The PDK used here is IHP SG13G2 with a modified .lib file: the timing, capacitance and power values were changed, while the .lef, .gds and wire RC files are unchanged. All results below are for the modified .lib, and differ from what the original PDK gives.

### src/rtl/inst_prefetch_buf.sv
// Instruction prefetch queue: circular FIFO of {PC, instruction} pairs between fetch and decode.
// Optional macro FETCH_BYPASS_EN: zero-latency pass-through of a fetched pair when the queue is empty.
module inst_prefetch_buf #(
    parameter int unsigned DEPTH = 4,
    parameter int unsigned PW = 32,
    parameter int unsigned IW = 32,
    parameter logic [IW-1:0] NOP_INST = 'h00000013
) (
    input  logic                       CLK,
    input  logic                       RST,
    input  logic                       flush,
    input  logic                       in_valid,
    output logic                       in_ready,
    input  logic [PW-1:0]              in_pc,
    input  logic [IW-1:0]              in_inst,
    output logic                       out_valid,
    input  logic                       out_ready,
    output logic [PW-1:0]              out_pc,
    output logic [IW-1:0]              out_inst,
    output logic                       fetch_stall,
    output logic [$clog2(DEPTH):0]     count
);

    localparam int unsigned AW = $clog2(DEPTH);
    localparam int unsigned CW = AW + 1;

    logic [PW-1:0] pc_mem   [DEPTH];
    logic [IW-1:0] inst_mem [DEPTH];
    logic [AW-1:0] wr_ptr;
    logic [AW-1:0] rd_ptr;
    logic          bypass;
    logic          push;
    logic          pop;

`ifdef FETCH_BYPASS_EN
    assign bypass = (count == '0) && in_valid && !flush;
`else
    assign bypass = 1'b0;
`endif

    assign in_ready    = (count < CW'(DEPTH));
    assign fetch_stall = ~in_ready;
    assign out_valid   = bypass || ((count != '0) && !flush);
    // A bypassed pair consumed this cycle is never written into the queue.
    assign push = in_valid && in_ready && !flush && !(bypass && out_ready);
    assign pop  = out_valid && out_ready && !bypass;

    always_comb begin
        out_pc   = '0;
        out_inst = NOP_INST;
        if (bypass) begin
            out_pc   = in_pc;
            out_inst = in_inst;
        end else if (out_valid) begin
            out_pc   = pc_mem[rd_ptr];
            out_inst = inst_mem[rd_ptr];
        end
    end

    always_ff @(posedge CLK or posedge RST) begin
        if (RST) begin
            wr_ptr <= '0;
            rd_ptr <= '0;
            count  <= '0;
        end else if (flush) begin
            wr_ptr <= '0;
            rd_ptr <= '0;
            count  <= '0;
        end else begin
            wr_ptr <= wr_ptr + AW'(push);
            rd_ptr <= rd_ptr + AW'(pop);
            count  <= count + CW'(push) - CW'(pop);
        end
    end

    // Storage is deliberately left without reset.
    always_ff @(posedge CLK) begin
        if (push) begin
            pc_mem[wr_ptr]   <= in_pc;
            inst_mem[wr_ptr] <= in_inst;
        end
    end

endmodule

### config.mk
export PLATFORM = ihp-sg13g2
export DESIGN_NAME = inst_prefetch_buf
export DESIGN_NICKNAME = d
export VERILOG_FILES = /design/src/rtl/inst_prefetch_buf.sv
export SDC_FILE = /design/constraint.sdc
export NUM_CORES = 1
export LEC_CHECK = 0
export ABC_AREA = 1
export BUFFER_PORTS_ARGS = -buffer_cell sg13g2_buf_4
export CAP_MARGIN = 20
export CORE_MARGIN = 18
export CORE_UTILIZATION = 41
export DETAILED_ROUTE_END_ITERATION = 7
export LIB_FILES = /design/modified/sg13g2_stdcell_typ_1p20V_25C.lib
export PLACE_DENSITY = 0.65
export SLEW_MARGIN = 10
export SYNTH_ARGS = -nofsm -noshare
export SYNTH_HDL_FRONTEND = slang
export SYNTH_SLANG_ARGS = --single-unit
### constraint.sdc
create_clock -name CLK -period 1.3 [get_ports CLK]
set_clock_uncertainty 0.15 [all_clocks]
set_input_delay 0.065 -clock CLK [delete_from_list [all_inputs] [get_ports CLK]]
set_output_delay 0.065 -clock CLK [all_outputs]
set_load 0.02 [all_outputs]
### ihp-sg13g2_excerpts/config.mk
# Excerpt of ihp-sg13g2/config.mk
# The design's config.mk overrides what is set with ?=.
export DONT_USE_CELLS += \
sg13g2_lgcp_1 \
sg13g2_sighold \
sg13g2_slgcp_1 \
sg13g2_dfrbp_2
export MIN_ROUTING_LAYER    ?= Metal2
export MAX_ROUTING_LAYER    ?= Metal5
### ihp-sg13g2_excerpts/tech.lef
# Excerpt of ihp-sg13g2/lef/sg13g2_tech.lef
LAYER Metal2
  TYPE ROUTING ;
  DIRECTION VERTICAL ;
  PITCH 0.48 ;
  WIDTH 0.20 ;
END Metal2
LAYER Metal3
  TYPE ROUTING ;
  DIRECTION HORIZONTAL ;
  PITCH 0.42 ;
  WIDTH 0.20 ;
END Metal3
LAYER Metal4
  TYPE ROUTING ;
  DIRECTION VERTICAL ;
  PITCH 0.48 ;
  WIDTH 0.20 ;
END Metal4
LAYER Metal5
  TYPE ROUTING ;
  DIRECTION HORIZONTAL ;
  PITCH 0.42 ;
  WIDTH 0.20 ;
END Metal5
# Excerpt of ihp-sg13g2/lef/sg13g2_stdcell.lef
SITE CoreSite
  CLASS CORE ;
  SIZE 0.48 BY 3.78 ;
END CoreSite
### ihp-sg13g2_excerpts/setRC.tcl
# Excerpt of ihp-sg13g2/setRC.tcl
# kohm/um and pF/um, for estimates until the routed wires are extracted.
set_layer_rc -layer Metal2 -resistance 2.53519E-03 -capacitance 1.69121E-04
set_layer_rc -layer Metal3 -resistance 1.54329E-03 -capacitance 1.82832E-04
set_layer_rc -layer Metal4 -resistance 6.31424E-04 -capacitance 1.66454E-04
set_layer_rc -layer Metal5 -resistance 6.84051E-04 -capacitance 8.57431E-05
set_wire_rc -signal -resistance 2.07259E-03 -capacitance 1.73072E-04
set_wire_rc -clock -resistance 2.48603E-03 -capacitance 1.44812E-04
### ihp-sg13g2_excerpts/modified/cells.lib
/* modified .lib (not the original values) */
/* Excerpt of the modified library that the flow read. Cells: for some kinds of gate, the type with
   the most instances after synthesis of run 1. Some cells of the worst setup path after synthesis
   of run 1 are included. Delay tables are given for some arcs of that path, cut to the rows and
   columns near its slews and loads. Further tables are examples, with their first few index points
   only. Everything else is left out. */
/* /design/modified/sg13g2_stdcell_typ_1p20V_25C.lib (modified) */
library (sg13g2_stdcell_typ_1p20V_25C) {
  delay_model : table_lookup;
  capacitive_load_unit (1,pf);
  leakage_power_unit : "1pW";
  time_unit : "1ns";
  voltage_unit : "1V";
  input_threshold_pct_fall : 50;
  input_threshold_pct_rise : 50;
  nom_voltage : 1.2;
  output_threshold_pct_fall : 50;
  output_threshold_pct_rise : 50;
  slew_lower_threshold_pct_fall : 20;
  slew_lower_threshold_pct_rise : 20;
  slew_upper_threshold_pct_fall : 80;
  slew_upper_threshold_pct_rise : 80;
  power_lut_template (POWER_7x7ds1) {
    variable_1 : input_transition_time;
    variable_2 : total_output_net_capacitance;
  }
  lu_table_template (TIMING_DELAY_7x7ds1) {
    variable_1 : input_net_transition;
    variable_2 : total_output_net_capacitance;
  }
  power_lut_template (passive_POWER_7x1ds1) {
    variable_1 : input_transition_time;
  }
  cell (sg13g2_a21oi_1) {
    area : 9.072;
    cell_leakage_power : 42.3565;
    pin (Y) {
      direction : "output";
      function : "!((A1*A2)+B1)";
      timing () {
        related_pin : "A1";
        timing_sense : negative_unate;
        timing_type : combinational;
        cell_rise (TIMING_DELAY_7x7ds1) {
          index_1 ("0.0186, 0.0966");
          index_2 ("0.001, 0.0234, 0.039");
          values ( \
            "0.0328371, 0.125092, 0.188115", \
            "0.0508535, 0.147813, 0.211133" \
          );
        }
      }
    }
    pin (A1) {
      direction : "input";
      capacitance : 0.00274267;
      rise_capacitance : 0.00271719;
      fall_capacitance : 0.00276815;
    }
    pin (A2) {
      direction : "input";
      capacitance : 0.00277504;
      rise_capacitance : 0.0028172;
      fall_capacitance : 0.00273288;
    }
    pin (B1) {
      direction : "input";
      capacitance : 0.00261924;
      rise_capacitance : 0.00268341;
      fall_capacitance : 0.00255509;
    }
  }
  cell (sg13g2_and3_1) {
    area : 12.7008;
    cell_leakage_power : 108.53;
    pin (X) {
      direction : "output";
      function : "(A*B*C)";
      timing () {
        related_pin : "A";
        timing_sense : positive_unate;
        timing_type : combinational;
        cell_rise (TIMING_DELAY_7x7ds1) {
          index_1 ("0.0186, 0.0966");
          index_2 ("0.001, 0.0234, 0.039");
          values ( \
            "0.0539402, 0.0993048, 0.125683", \
            "0.07302, 0.118691, 0.145241" \
          );
        }
      }
    }
    pin (A) {
      direction : "input";
      capacitance : 0.00205393;
      rise_capacitance : 0.00204817;
      fall_capacitance : 0.00205969;
    }
    pin (B) {
      direction : "input";
      capacitance : 0.00203667;
      rise_capacitance : 0.00207079;
      fall_capacitance : 0.00200255;
    }
    pin (C) {
      direction : "input";
      capacitance : 0.00204321;
      rise_capacitance : 0.00208705;
      fall_capacitance : 0.00199936;
    }
  }
  cell (sg13g2_buf_2) {
    area : 9.072;
    pin (X) {
      direction : "output";
      function : "A";
      timing () {
        related_pin : "A";
        timing_sense : positive_unate;
        timing_type : combinational;
        cell_fall (TIMING_DELAY_7x7ds1) {
          index_1 ("0.0186, 0.0966");
          index_2 ("0.001, 0.0468");
          values ( \
            "0.0531115, 0.106634", \
            "0.084676, 0.13933" \
          );
        }
      }
    }
    pin (A) {
      direction : "input";
      capacitance : 0.00230495;
      rise_capacitance : 0.00234344;
      fall_capacitance : 0.00226646;
    }
  }
  cell (sg13g2_buf_8) {
    area : 23.5872;
    cell_leakage_power : 325.564;
    pin (X) {
      direction : "output";
      function : "A";
      timing () {
        related_pin : "A";
        timing_sense : positive_unate;
        timing_type : combinational;
        cell_fall (TIMING_DELAY_7x7ds1) {
          index_1 ("0.0186, 0.0966");
          index_2 ("0.001, 0.1872, 0.312");
          values ( \
            "0.0548455, 0.111868, 0.142943", \
            "0.0871723, 0.145247, 0.176374" \
          );
        }
      }
    }
    pin (A) {
      direction : "input";
      capacitance : 0.00753789;
      rise_capacitance : 0.00766379;
      fall_capacitance : 0.00741199;
    }
  }
  cell (sg13g2_dfrbpq_1) {
    area : 48.9888;
    cell_leakage_power : 188.891;
    pin (Q) {
      direction : "output";
      function : "IQ";
      timing () {
        related_pin : "CLK";
        timing_sense : non_unate;
        timing_type : rising_edge;
        cell_fall (TIMING_DELAY_7x7ds1) {
          index_1 ("0.0186, 0.0966, 0.174");
          index_2 ("0.001, 0.0234, 0.039");
          values ( \
            "0.141942, 0.192389, 0.224233", \
            "0.176542, 0.227105, 0.259075", \
            "0.199803, 0.250338, 0.282273" \
          );
        }
      }
    }
    pin (CLK) {
      direction : "input";
      capacitance : 0.00221574;
      rise_capacitance : 0.00237548;
      fall_capacitance : 0.00202938;
      internal_power () {
        rise_power (passive_POWER_7x1ds1) {
          index_1 ("0.0186, 0.0966");
          values ( \
            "0.0175644, 0.0169502" \
          );
        }
      }
    }
    pin (D) {
      direction : "input";
      capacitance : 0.0011357;
      rise_capacitance : 0.00112762;
      fall_capacitance : 0.00114378;
    }
    pin (RESET_B) {
      direction : "input";
      capacitance : 0.00406933;
      rise_capacitance : 0.00407727;
      fall_capacitance : 0.0040627;
    }
    ff (IQ,IQN) {
      clear : "RESET_B'";
      clocked_on : "CLK";
      next_state : "D";
    }
  }
  cell (sg13g2_inv_1) {
    area : 5.4432;
    cell_leakage_power : 30.2415;
    pin (Y) {
      direction : "output";
      function : "!(A)";
    }
    pin (A) {
      direction : "input";
      capacitance : 0.00217926;
      rise_capacitance : 0.00221859;
      fall_capacitance : 0.00213994;
    }
  }
  cell (sg13g2_inv_4) {
    area : 10.8864;
    pin (Y) {
      direction : "output";
      function : "!(A)";
      timing () {
        related_pin : "A";
        timing_sense : negative_unate;
        timing_type : combinational;
        cell_rise (TIMING_DELAY_7x7ds1) {
          index_1 ("0.0186, 0.0966, 0.174");
          index_2 ("0.001, 0.0936");
          values ( \
            "0.0172113, 0.0869419", \
            "0.031998, 0.130629", \
            "0.03911, 0.16515" \
          );
        }
      }
    }
    pin (A) {
      direction : "input";
      capacitance : 0.00852804;
      rise_capacitance : 0.00868095;
      fall_capacitance : 0.00837505;
    }
  }
  cell (sg13g2_nand2_1) {
    area : 7.2576;
    cell_leakage_power : 32.4982;
    pin (Y) {
      direction : "output";
      function : "!(A*B)";
      internal_power () {
        related_pin : "B";
        rise_power (POWER_7x7ds1) {
          index_1 ("0.0186, 0.0966");
          index_2 ("0.001, 0.0234, 0.039");
          values ( \
            "0.00174552, 0.00187754, 0.00185545", \
            "0.00160901, 0.00175573, 0.00176038" \
          );
        }
      }
    }
    pin (A) {
      direction : "input";
      capacitance : 0.0024819;
      rise_capacitance : 0.00251777;
      fall_capacitance : 0.00244603;
    }
    pin (B) {
      direction : "input";
      capacitance : 0.00256118;
      rise_capacitance : 0.00266259;
      fall_capacitance : 0.00245977;
    }
  }
  cell (sg13g2_nand3_1) {
    area : 9.072;
    pin (Y) {
      direction : "output";
      function : "!(A*B*C)";
      timing () {
        related_pin : "A";
        timing_sense : negative_unate;
        timing_type : combinational;
        cell_fall (TIMING_DELAY_7x7ds1) {
          index_1 ("0.0186, 0.0966");
          index_2 ("0.001, 0.0234");
          values ( \
            "0.0382188, 0.156811", \
            "0.0603959, 0.18886" \
          );
        }
      }
    }
    pin (A) {
      direction : "input";
      capacitance : 0.0024766;
      rise_capacitance : 0.00250754;
      fall_capacitance : 0.00244567;
    }
    pin (B) {
      direction : "input";
      capacitance : 0.00258816;
      rise_capacitance : 0.00267882;
      fall_capacitance : 0.0024975;
    }
    pin (C) {
      direction : "input";
      capacitance : 0.00256209;
      rise_capacitance : 0.00266621;
      fall_capacitance : 0.00245796;
    }
  }
  cell (sg13g2_nor2_2) {
    area : 10.8864;
    cell_leakage_power : 87.9063;
    pin (Y) {
      direction : "output";
      function : "!(A+B)";
      timing () {
        related_pin : "B";
        timing_sense : negative_unate;
        timing_type : combinational;
        cell_rise (TIMING_DELAY_7x7ds1) {
          index_1 ("0.0186, 0.0966");
          index_2 ("0.001, 0.0234");
          values ( \
            "0.0291972, 0.0933582", \
            "0.0484898, 0.125247" \
          );
        }
      }
    }
    pin (A) {
      direction : "input";
      capacitance : 0.00435249;
      rise_capacitance : 0.0043182;
      fall_capacitance : 0.00438678;
    }
    pin (B) {
      direction : "input";
      capacitance : 0.00420324;
      rise_capacitance : 0.00431334;
      fall_capacitance : 0.00409313;
    }
  }
  cell (sg13g2_o21ai_1) {
    area : 9.072;
    cell_leakage_power : 89.9144;
    pin (Y) {
      direction : "output";
      function : "!((A1+A2)*B1)";
      timing () {
        related_pin : "A2";
        timing_sense : negative_unate;
        timing_type : combinational;
        cell_rise (TIMING_DELAY_7x7ds1) {
          index_1 ("0.0186, 0.0966, 0.174");
          index_2 ("0.001, 0.0234");
          values ( \
            "0.0462022, 0.170928", \
            "0.0694389, 0.199074", \
            "0.0857482, 0.226568" \
          );
        }
      }
      internal_power () {
        related_pin : "B1";
        rise_power (POWER_7x7ds1) {
          index_1 ("0.0186, 0.0966, 0.174");
          index_2 ("0.001, 0.0234");
          values ( \
            "0.0021922, 0.00285698", \
            "0.00199367, 0.00255146", \
            "0.00218561, 0.00236421" \
          );
        }
      }
    }
    pin (A1) {
      direction : "input";
      capacitance : 0.00266352;
      rise_capacitance : 0.0027367;
      fall_capacitance : 0.00259035;
    }
    pin (A2) {
      direction : "input";
      capacitance : 0.00263907;
      rise_capacitance : 0.00278676;
      fall_capacitance : 0.00249139;
    }
    pin (B1) {
      direction : "input";
      capacitance : 0.00253561;
      rise_capacitance : 0.0026067;
      fall_capacitance : 0.00246452;
    }
  }
  cell (sg13g2_or2_1) {
    area : 9.072;
    cell_leakage_power : 62.0433;
    pin (X) {
      direction : "output";
      function : "(A+B)";
      timing () {
        related_pin : "A";
        timing_sense : positive_unate;
        timing_type : combinational;
        cell_rise (TIMING_DELAY_7x7ds1) {
          index_1 ("0.0186, 0.0966");
          index_2 ("0.001, 0.0234, 0.039");
          values ( \
            "0.035511, 0.0770748, 0.104438", \
            "0.0589242, 0.100818, 0.128214" \
          );
        }
      }
    }
    pin (A) {
      direction : "input";
      capacitance : 0.00190094;
      rise_capacitance : 0.00189366;
      fall_capacitance : 0.00190821;
    }
    pin (B) {
      direction : "input";
      capacitance : 0.00176878;
      rise_capacitance : 0.0018087;
      fall_capacitance : 0.00172886;
    }
  }
  cell (sg13g2_tiehi) {
    area : 7.2576;
    cell_leakage_power : 25.5491;
    pin (L_HI) {
      direction : "output";
      function : "1";
    }
  }
}
(results with the modified .lib)
Use of the excerpt's cells after synthesis of run 1
Cells by type: o21ai_1 (count 388, area of all instances 3519.9 µm²); dfrbpq_1 (count 263, area of all instances 12884.1 µm²); nand2_1 (count 263, area of all instances 1908.7 µm²); inv_1 (count 201, area of all instances 1094.1 µm²); a21oi_1 (count 195, area of all instances 1769.0 µm²); buf_8 (count 54, area of all instances 1273.7 µm²); buf_2 (count 9, area of all instances 81.6 µm²); nand3_1 (count 6, area of all instances 54.4 µm²); and3_1 (count 1, area of all instances 12.7 µm²); inv_4 (count 1, area of all instances 10.9 µm²); nor2_2 (count 1, area of all instances 10.9 µm²); or2_1 (count 1, area of all instances 9.1 µm²); tiehi (count 1, area of all instances 7.3 µm²); types not in the excerpt (11) (count 58, area of all instances 508.0 µm²); all cells (count 1442, area of all instances 23144.5 µm²).

Slew, load and delay along the worst setup path after synthesis of run 1
No wires, ideal clock.

Kind: reg-to-reg. Clock arrival at the launching flip-flop: 0.0000 ns.

Arcs: dfrbpq_1 (pins CLK to Q, edges rise to fall, slew at the input 0.0000 ns, fanout 5, load 0.0352 pF, cell delay 0.2082 ns, arrival at the output 0.2082 ns); inv_4 (pins A to Y, edges fall to rise, slew at the input 0.1048 ns, fanout 2, load 0.0249 pF, cell delay 0.0589 ns, arrival at the output 0.2672 ns); nand2_2 (pins A to Y, edges rise to fall, slew at the input 0.0484 ns, fanout 5, load 0.0142 pF, cell delay 0.0584 ns, arrival at the output 0.3256 ns); nor2_2 (pins B to Y, edges fall to rise, slew at the input 0.0509 ns, fanout 5, load 0.0127 pF, cell delay 0.0734 ns, arrival at the output 0.3990 ns); nand3_1 (pins A to Y, edges rise to fall, slew at the input 0.0699 ns, fanout 1, load 0.0023 pF, cell delay 0.0599 ns, arrival at the output 0.4589 ns); buf_2 (pins A to X, edges fall to fall, slew at the input 0.0461 ns, fanout 2, load 0.0148 pF, cell delay 0.0805 ns, arrival at the output 0.5394 ns); buf_8 (pins A to X, edges fall to fall, slew at the input 0.0318 ns, fanout 10, load 0.0741 pF, cell delay 0.0828 ns, arrival at the output 0.6222 ns); buf_8 (pins A to X, edges fall to fall, slew at the input 0.0376 ns, fanout 10, load 0.0249 pF, cell delay 0.0701 ns, arrival at the output 0.6922 ns); o21ai_1 (pins A2 to Y, edges fall to rise, slew at the input 0.0222 ns, fanout 1, load 0.0011 pF, cell delay 0.0480 ns, arrival at the output 0.7402 ns).

Arrival time: 0.7402 ns. Required time: 1.0378 ns. Setup slack: 0.2976 ns.

(results with the modified .lib)
==> results by group, run 1 <==
Layout
  – Number of fillers in the final layout: 3124
  – Nets: 2095
  – Fin area: 30200 µm²
  – Non-Filler Instances: 2032
  – Share of cells above drive strength 1: 13.7%
  – Ant diodes: 0
  – Commonest non-fill, non-tap cell in the layout: o21ai_1
  – Area grow syn2layout: 30.7%
  – Most frequent cells in the layout: o21ai_1 (388), nand2_1 (263), dfrbpq_1 (259)

CTS
  – H-tree depth: 3
  – Sink Count: 263
  – Skew-Pair Late Insertion Delay: 0.25 ns
  – CTS buffer count: 42
  – Clock Root Buffer: buf_8
  – Clock Path Buffers: 3
  – CTS tree: done
  – Clock transition at path regs: 0.02 ns

Drt
  – Via/cell ratio: 5.28
  – Mean routed wirelength per cell: 22.4 µm
  – Antenna violation net count after detailed routing: 0
  – Vias: 10.7k
  – Drt drc: 0
  – DRT iter0 DRCs: 441
  – DRT Pass-1 Iters: 5
  – Post-Route WL: 45600 µm

Critical path
  – Critical Path AT: 1.24 ns
  – Largest stage delay, worst path: 0.32 ns
  – CP cell instances: nor2_2 > a21oi_2 > buf_1 > nand4_1 > nand2_1 > dlygate4sd3_1 > nand2_1 > a21oi_1
  – Slowest-stage cell, CP: dlygate4sd3_1
  – Endpoint class of the critical path: flip-flop
  – Startpoint types: flip-flop
  – Crit path max fanout: 6
  – Crit path kind: flip-flop to flip-flop
  – Most used cell along the critical path: nand2_1
  – Cells on worst reg2reg path: 8
  – Cell class contributing the biggest share of worst-path delay: buffers and inverters
  – Crit path buffers/inverters: 2
  – CP Depth: 8
  – WP data required: 1.29 ns

Global route
  – GRT Util Overall: 7.95%
  – Pin count of the biggest net entering global routing: 9
  – Number of global-route vias before repair: 11.1k
  – Initial antenna violation count: 0
  – Total grt overflow: 0
  – First-pass GRT wire length: 71600 µm

Yosys
  – YS warnings: 1
  – Mapped Avg Cell Area: 16.1 µm²
  – Yosys cell types: 24
  – #FFs+latches synth: 263
  – Sequential element share of the synthesized area: 55.7%
  – Mapped Cells: 1442
  – Synthesized area: 23100 µm²

Timing
  – Max_slew headroom: 91.7%
  – Final setup violation count: 0
  – Period utilisation layout: 96.1%
  – Max Slew Vio Count: 0
  – Fmax: 0.800 GHz
  – Worst slew pin tran: 0.209 ns
  – Final hold viol count: 0
  – Setup TNS: 0 ns
  – Max-fanout violation count: 0
  – Unrepaired setup endpoints after global routing: true
  – Tmin final: 1.25 ns
  – Setup WS post-layout: 0.0505 ns

Power and ir drop
  – LEAKAGE: 790 nW
  – Power Density: 1180 nW/µm²
  – Total power: 0.0358 W
  – Peak supply drop: 0.0441 V

Placed design
  – Final HPWL DP: 35000 µm
  – Dpl cell area: 26800 µm²
  – I/O Buffers: 138
  – Cells after DPL: 1910
  – Dpl ws: 0.0909 ns
  – Placer Congestion: 0.491

Die
  – Die Y: 274 µm
  – Initial Util: 41.6%
  – Well tap count: 0
  – I/O pin cnt: 139
  – Die ar.: 74900 µm²
  – Num rows: 62
  – Core box area: 55600 µm²
  – Chip Width: 274 µm

Run
  – Maxcap violations: 0

Hold path
  – Worst min-delay path class: input pin to async pin

Run status
  – Status: complete, no violations
-- synth_stat cells, drive strengths merged --
library cell  number  area share (%)
a21o               3            0.16
nor3               1           0.039
nand2            264             8.3
a21oi            196             7.7
inv              203             4.8
buf              111             7.6
nor2               2           0.078
o21ai            388              15
and2               1           0.039
tiehi              1           0.031
and3               1           0.055
or2                1           0.039
nand3              6            0.24
nand4              1           0.047
dfrbpq           263              56
-- stage by stage --
stage / hold slack [ns] / utilization (%)
2_1_floorplan: 0.00836 / -
3_3_place_gp: 0.0691 / 48.2
3_5_place_dp: 0.0679 / 48.2
4_1_cts: 0.00496 / 54.0
5_1_grt: 0.0149 / 54.4
6_report: 0.0249 / 54.4
-- where the power goes --
group          switching, W  internal, W
logic               0.00160      0.00176
clock network       0.00220      0.00717
registers          0.000673       0.0224
total               0.00447       0.0314
-- repair_timing --
action	in CTS	in global routing
cloned	0	0
setup buffers	3	1
hold buffers	70	0
setup endpoints to repair	64	63
hold endpoints to repair	263	0
resized for setup	27	52
pin swaps	0	1
-- area by class of cell --
type | count | area (µm²) | area share [%]
clock buffer | 50 | 2040 | 6.73
inverter | 203 | 1120 | 3.71
multi-input combinational | 864 | 7430 | 24.6
sequential | 263 | 12900 | 42.6
tie | 256 | 1860 | 6.14
timing repair buffer | 396 | 4910 | 16.2
-- state kept, by name (all words and copies together) (netlist names) --
signal / count
pc_mem: 128
inst_mem: 128
rd_ptr: 2
count: 3
wr_ptr: 2
-- kinds of logic (layout without fill, tap and decap cells) --
| family | Yosys count | after routing | share of synthesized area (%) |
|---|---|---|---|
| AND/OR/NAND/NOR | 277 | 277 | 8.83 |
| AO/OA/AOI/OAI | 587 | 587 | 23.1 |
| other | 1 | 256 | 0.0314 |
| flip-flops | 263 | 263 | 55.7 |
| buffers and inverters | 314 | 649 | 12.4 |
-- layer usage --
layer	part of all wire [%]	track usage, %	wire (µm)	vias up
Metal5	0	0	0	-
Metal2	55	19.6	25100	4766
Metal3	43	12.8	19700	134
Metal4	1.8	0.103	835	0
Metal1	-	-	-	5822
-- path summary, 6_finish.rpt --
check | from | to | slack, ns
worst max-delay path | count[2]$_DFF_PP0_ | count[2]$_DFF_PP0_ | 0.05
worst min-delay path | RST | count[1]$_DFF_PP0_ | 0.02
worst max register to register | count[2]$_DFF_PP0_ | count[2]$_DFF_PP0_ | 0.05
worst min register to register | inst_mem[2][2]$_DFFE_PP_ | inst_mem[2][2]$_DFFE_PP_ | 0.09
max in group asynchronous | RST | count[2]$_DFF_PP0_ | 0.95
min in group CLK | inst_mem[2][2]$_DFFE_PP_ | inst_mem[2][2]$_DFFE_PP_ | 0.09
Note: power is estimated with default switching activity, not from simulation.
==> run 2: changes to the inputs <==
--- a/config.mk
+++ b/config.mk
@@ -5,14 +5,13 @@
 export SDC_FILE = /design/constraint.sdc
 export NUM_CORES = 1
 export LEC_CHECK = 0
-export ABC_AREA = 1
 export BUFFER_PORTS_ARGS = -buffer_cell sg13g2_buf_4
 export CAP_MARGIN = 20
 export CORE_MARGIN = 18
-export CORE_UTILIZATION = 41
+export CORE_UTILIZATION = 58
 export DETAILED_ROUTE_END_ITERATION = 7
 export LIB_FILES = /design/modified/sg13g2_stdcell_typ_1p20V_25C.lib
-export PLACE_DENSITY = 0.65
+export PLACE_DENSITY = 0.87
 export SLEW_MARGIN = 10
 export SYNTH_ARGS = -nofsm -noshare
 export SYNTH_HDL_FRONTEND = slang
(results with the modified .lib)
==> results by group, run 2 <==
Timing
  – Min Hold Slack: 0.0159 ns (-0.00902 ns)
  – Fmax: 0.802 GHz (+0.22%)
  – Worst slew pin tran: 0.220 ns (+0.0116 ns)
  – Final setup violation count: 0 (unchanged)
  – Max-fanout violation count: 0 (unchanged)
  – Tmin final: 1.25 ns (-0.00277 ns)
  – Max Slew Vio Count: 0 (unchanged)
  – Max_slew headroom: 91.2% (-0.46 points)
  – Period utilisation layout: 95.9% (-0.21 points)
  – Final hold viol count: 0 (unchanged)

Critical path
  – Most used cell along the critical path: buf_2
  – R2R Setup Slk: 0.09 ns (+0.04 ns)
  – Slowest-stage cell, CP: dlygate4sd3_1
  – CP cell instances: dlygate4sd3_1 > buf_4 > inv_8 > nor4_2 > nor2b_2 > buf_2 > buf_2 > mux2_1
  – Critical Path AT: 1.23 ns (about the same)
  – CP Depth: 8 (unchanged)
  – Cell class contributing the biggest share of worst-path delay: buffers and inverters
  – Reg2Reg Launch Point: count[2]$_DFF_PP0_
  – Crit path max fanout: 8 (+2)
  – WP data required: 1.28 ns (about the same)
  – Crit path buffers/inverters: 5 (+3)
  – Endpoint class of the critical path: flip-flop
  – Cells on worst reg2reg path: 6 (-2)
  – Worst R2R End: pc_mem[2][26]$_DFFE_PP_
  – Startpoint types: input pin
  – Largest stage delay, worst path: 0.32 ns (about the same)
  – Crit path kind: input pin to flip-flop

Yosys
  – Mapped Cells: 754 (-48%)
  – Yosys cell types: 30 (+25%)
  – Most frequent cells after synthesis: dfrbpq_1 (263), mux2_1 (254), mux4_1 (64), and2_1 (62), buf_8 (17)
  – Synth area leaders: dfrbpq_1 (58%), mux2_1 (21%), mux4_1 (11%), and2_1 (2.5%), buf_16 (1.8%)
  – Yosys top cell area share: 58.0% (+2.4 points)
  – Mapped Avg Cell Area: 29.4 µm² (+83%)
  – Top FF cell, synth: dfrbpq_1
  – Sequential element share of the synthesized area: 58.0% (+2.4 points)
  – #FFs+latches synth: 263 (unchanged)
  – Most frequent cell after synthesis: dfrbpq_1
  – Post-synth top area cell: dfrbpq_1
  – Synthesized area: 22200 µm² (-4.1%)
  – YS warnings: 1 (unchanged)

Die
  – Chip Width: 232 µm (-15%)
  – Num rows: 51 (-18%)
  – Core box area: 37700 µm² (-32%)
  – Die Y: 232 µm (-15%)
  – Well tap count: 0 (unchanged)
  – I/O pin cnt: 139 (unchanged)
  – Initial Util: 58.9% (+17 points)
  – Die ar.: 53700 µm² (-28%)

Run status
  – Status: complete, no violations

Global route
  – Initial antenna violation count: 0 (unchanged)
  – First-pass GRT wire length: 59700 µm (-17%)
  – Pin count of the biggest net entering global routing: 9 (unchanged)
  – GRT Util Overall: 9.43% (+1.5 points)
  – Total grt overflow: 0 (unchanged)
  – Number of global-route vias before repair: 8179 (-26%)

Power and ir drop
  – Power Density: 1230 nW/µm² (+3.7%)
  – Clock network power share: 26.0% (about the same)
  – Logic pwr share: 9.4% (about the same)
  – Peak supply drop: 0.0196 V (-56%)
  – P_sw: 0.00384 W (-14%)
  – LEAKAGE: 363 nW (-54%)
  – Switching Share: 10.8% (-1.7 points)
  – Cell-internal power: 0.0318 W (+1.5%)
  – Share of power burned in registers: 64.5% (about the same)

Layout
  – Area grow syn2layout: 30.9%
  – Nets: 1363 (-35%)
  – Most frequent cells in the layout: dfrbpq_1 (261), tiehi (256), mux2_1 (254)
  – Ant diodes: 0 (unchanged)
  – Biggest regs: inst_mem: 128 flops, pc_mem: 128 flops, count: 3 flops
  – Share of cells above drive strength 1: 19.3% (+5.6 points)
  – Fin area: 29000 µm² (-4.0%)
  – Commonest non-fill, non-tap cell in the layout: dfrbpq_1
  – Non-Filler Instances: 1300 (-36%)

CTS
  – Clock transition at path regs: 0.02 ns (about the same)
  – CTS buffer count: 42 (unchanged)
  – Clock Root Buffer: buf_8
  – Clock Path Buffers: 3 (unchanged)
  – Skew-Pair Late Insertion Delay: 0.25 ns (about the same)
  – CTS tree: done
  – Sink Count: 263 (unchanged)
  – H-tree depth: 3 (unchanged)

Hold path
  – Endpoint, Worst Hold: inst_mem[1][12]$_DFFE_PP_
  – Hold path start: flush
  – WHS Path Cells: 4
  – Worst min-delay path class: input pin to flip-flop

Placed design
  – I/O Buffers: 138 (unchanged)
  – Final HPWL DP: 28300 µm (-19%)
  – Dpl cell area: 25700 µm² (-3.9%)
  – Cells after DPL: 1177 (-38%)
  – Placer Congestion: 0.504 (+2.6%)

Drt
  – DRT Pass-1 Iters: 4 (-1)
  – Mean routed wirelength per cell: 29.3 µm (+30%)
  – Drt drc: 0 (unchanged)
  – Post-Route WL: 38100 µm (-17%)
  – Via/cell ratio: 5.47 (+3.7%)
  – Antenna violation net count after detailed routing: 0 (unchanged)
  – DRT iter0 DRCs: 326 (-26%)
  – Vias: 7114 (-34%)

Run
  – Maxcap violations: 0 (unchanged)
run 2: per-layer routing:
metal	global-route usage (%)	up-vias	share of wire, %	routed length (µm)
Metal4	0.218	0	1.8	697
Metal3	14.0	83	41	15600
Metal5	0	-	0	0
Metal1	-	3859	-	-
Metal2	24.7	3172	57	21800
run 2: worst register-to-register path: cells and delay by family, from the launching register on:
family	cells	stage delay (ns)
flops	1	0.19
buf+inv	2	0.31
simple gates	3	0.28
mux	1	0.17
run 2: area by class of cell:
type | count | area, µm²
Tie cell | 256 | 1860
Clock buffer | 50 | 2040
Inverter | 3 | 29.0
Fill cell | 1303 | 8610
Multi-Input combinational cell | 427 | 8120
Sequential cell | 263 | 12900
Timing Repair Buffer | 301 | 4120
run 2: worst max-delay path by stage:
stage                             startpoint  slack, ns                         to
after global routing      count[2]$_DFF_PP0_     -0.006    pc_mem[2][26]$_DFFE_PP_
final                               in_valid       0.05  inst_mem[0][16]$_DFFE_PP_
after global placement    count[2]$_DFF_PP0_       0.05   inst_mem[3][7]$_DFFE_PP_
after detailed placement  count[2]$_DFF_PP0_       0.05  inst_mem[3][13]$_DFFE_PP_
after CTS                 count[2]$_DFF_PP0_      -0.01               out_inst[10]
after floorplan           count[2]$_DFF_PP0_       0.18   inst_mem[0][0]$_DFFE_PP_
run 2: cell families after synthesis:
group | after synthesis | share of synthesized area, %
flops | 263 | 58.0
compound gates | 12 | 0.539
other cells | 1 | 0.0327
simple gates | 90 | 3.70
mux | 321 | 32.0
buf+inv | 63 | 5.41
xor+xnor | 4 | 0.262
run 2: metrics by stage:
| stage | utilization, % | setup slack, ns | total power (W) | TNS [ns] |
|---|---|---|---|---|
| after floorplan | - | 0.178 | 0.0252 | 0 |
| after global placement | 68.3 | 0.0511 | 0.0261 | 0 |
| after detailed placement | 68.3 | 0.0451 | 0.0262 | 0 |
| after CTS | 76.8 | -0.0150 | 0.0357 | -0.128 |
| after global routing | 77.1 | -0.00635 | 0.0365 | -0.0130 |
| final | 77.1 | 0.0533 | 0.0357 | 0 |
run 2: what timing repair did:
action                     4_1_cts  5_1_grt
pin swaps                        0        2
gates resized for setup         15       20
hold buffers                    68        0
setup buffers                    0        5
hold endpoints to repair       270        0
setup endpoints to repair       65       90
run 2: power by group through the flow:
stage	Combinational, W	Clock, W	Sequential (W)
finish	0.00337	0.00928	0.0230
global route	0.00363	0.00964	0.0232
CTS	0.00334	0.00935	0.0230
detailed placement	0.00310	0	0.0231
global placement	0.00301	0	0.0231
floorplan	0.00241	0	0.0228
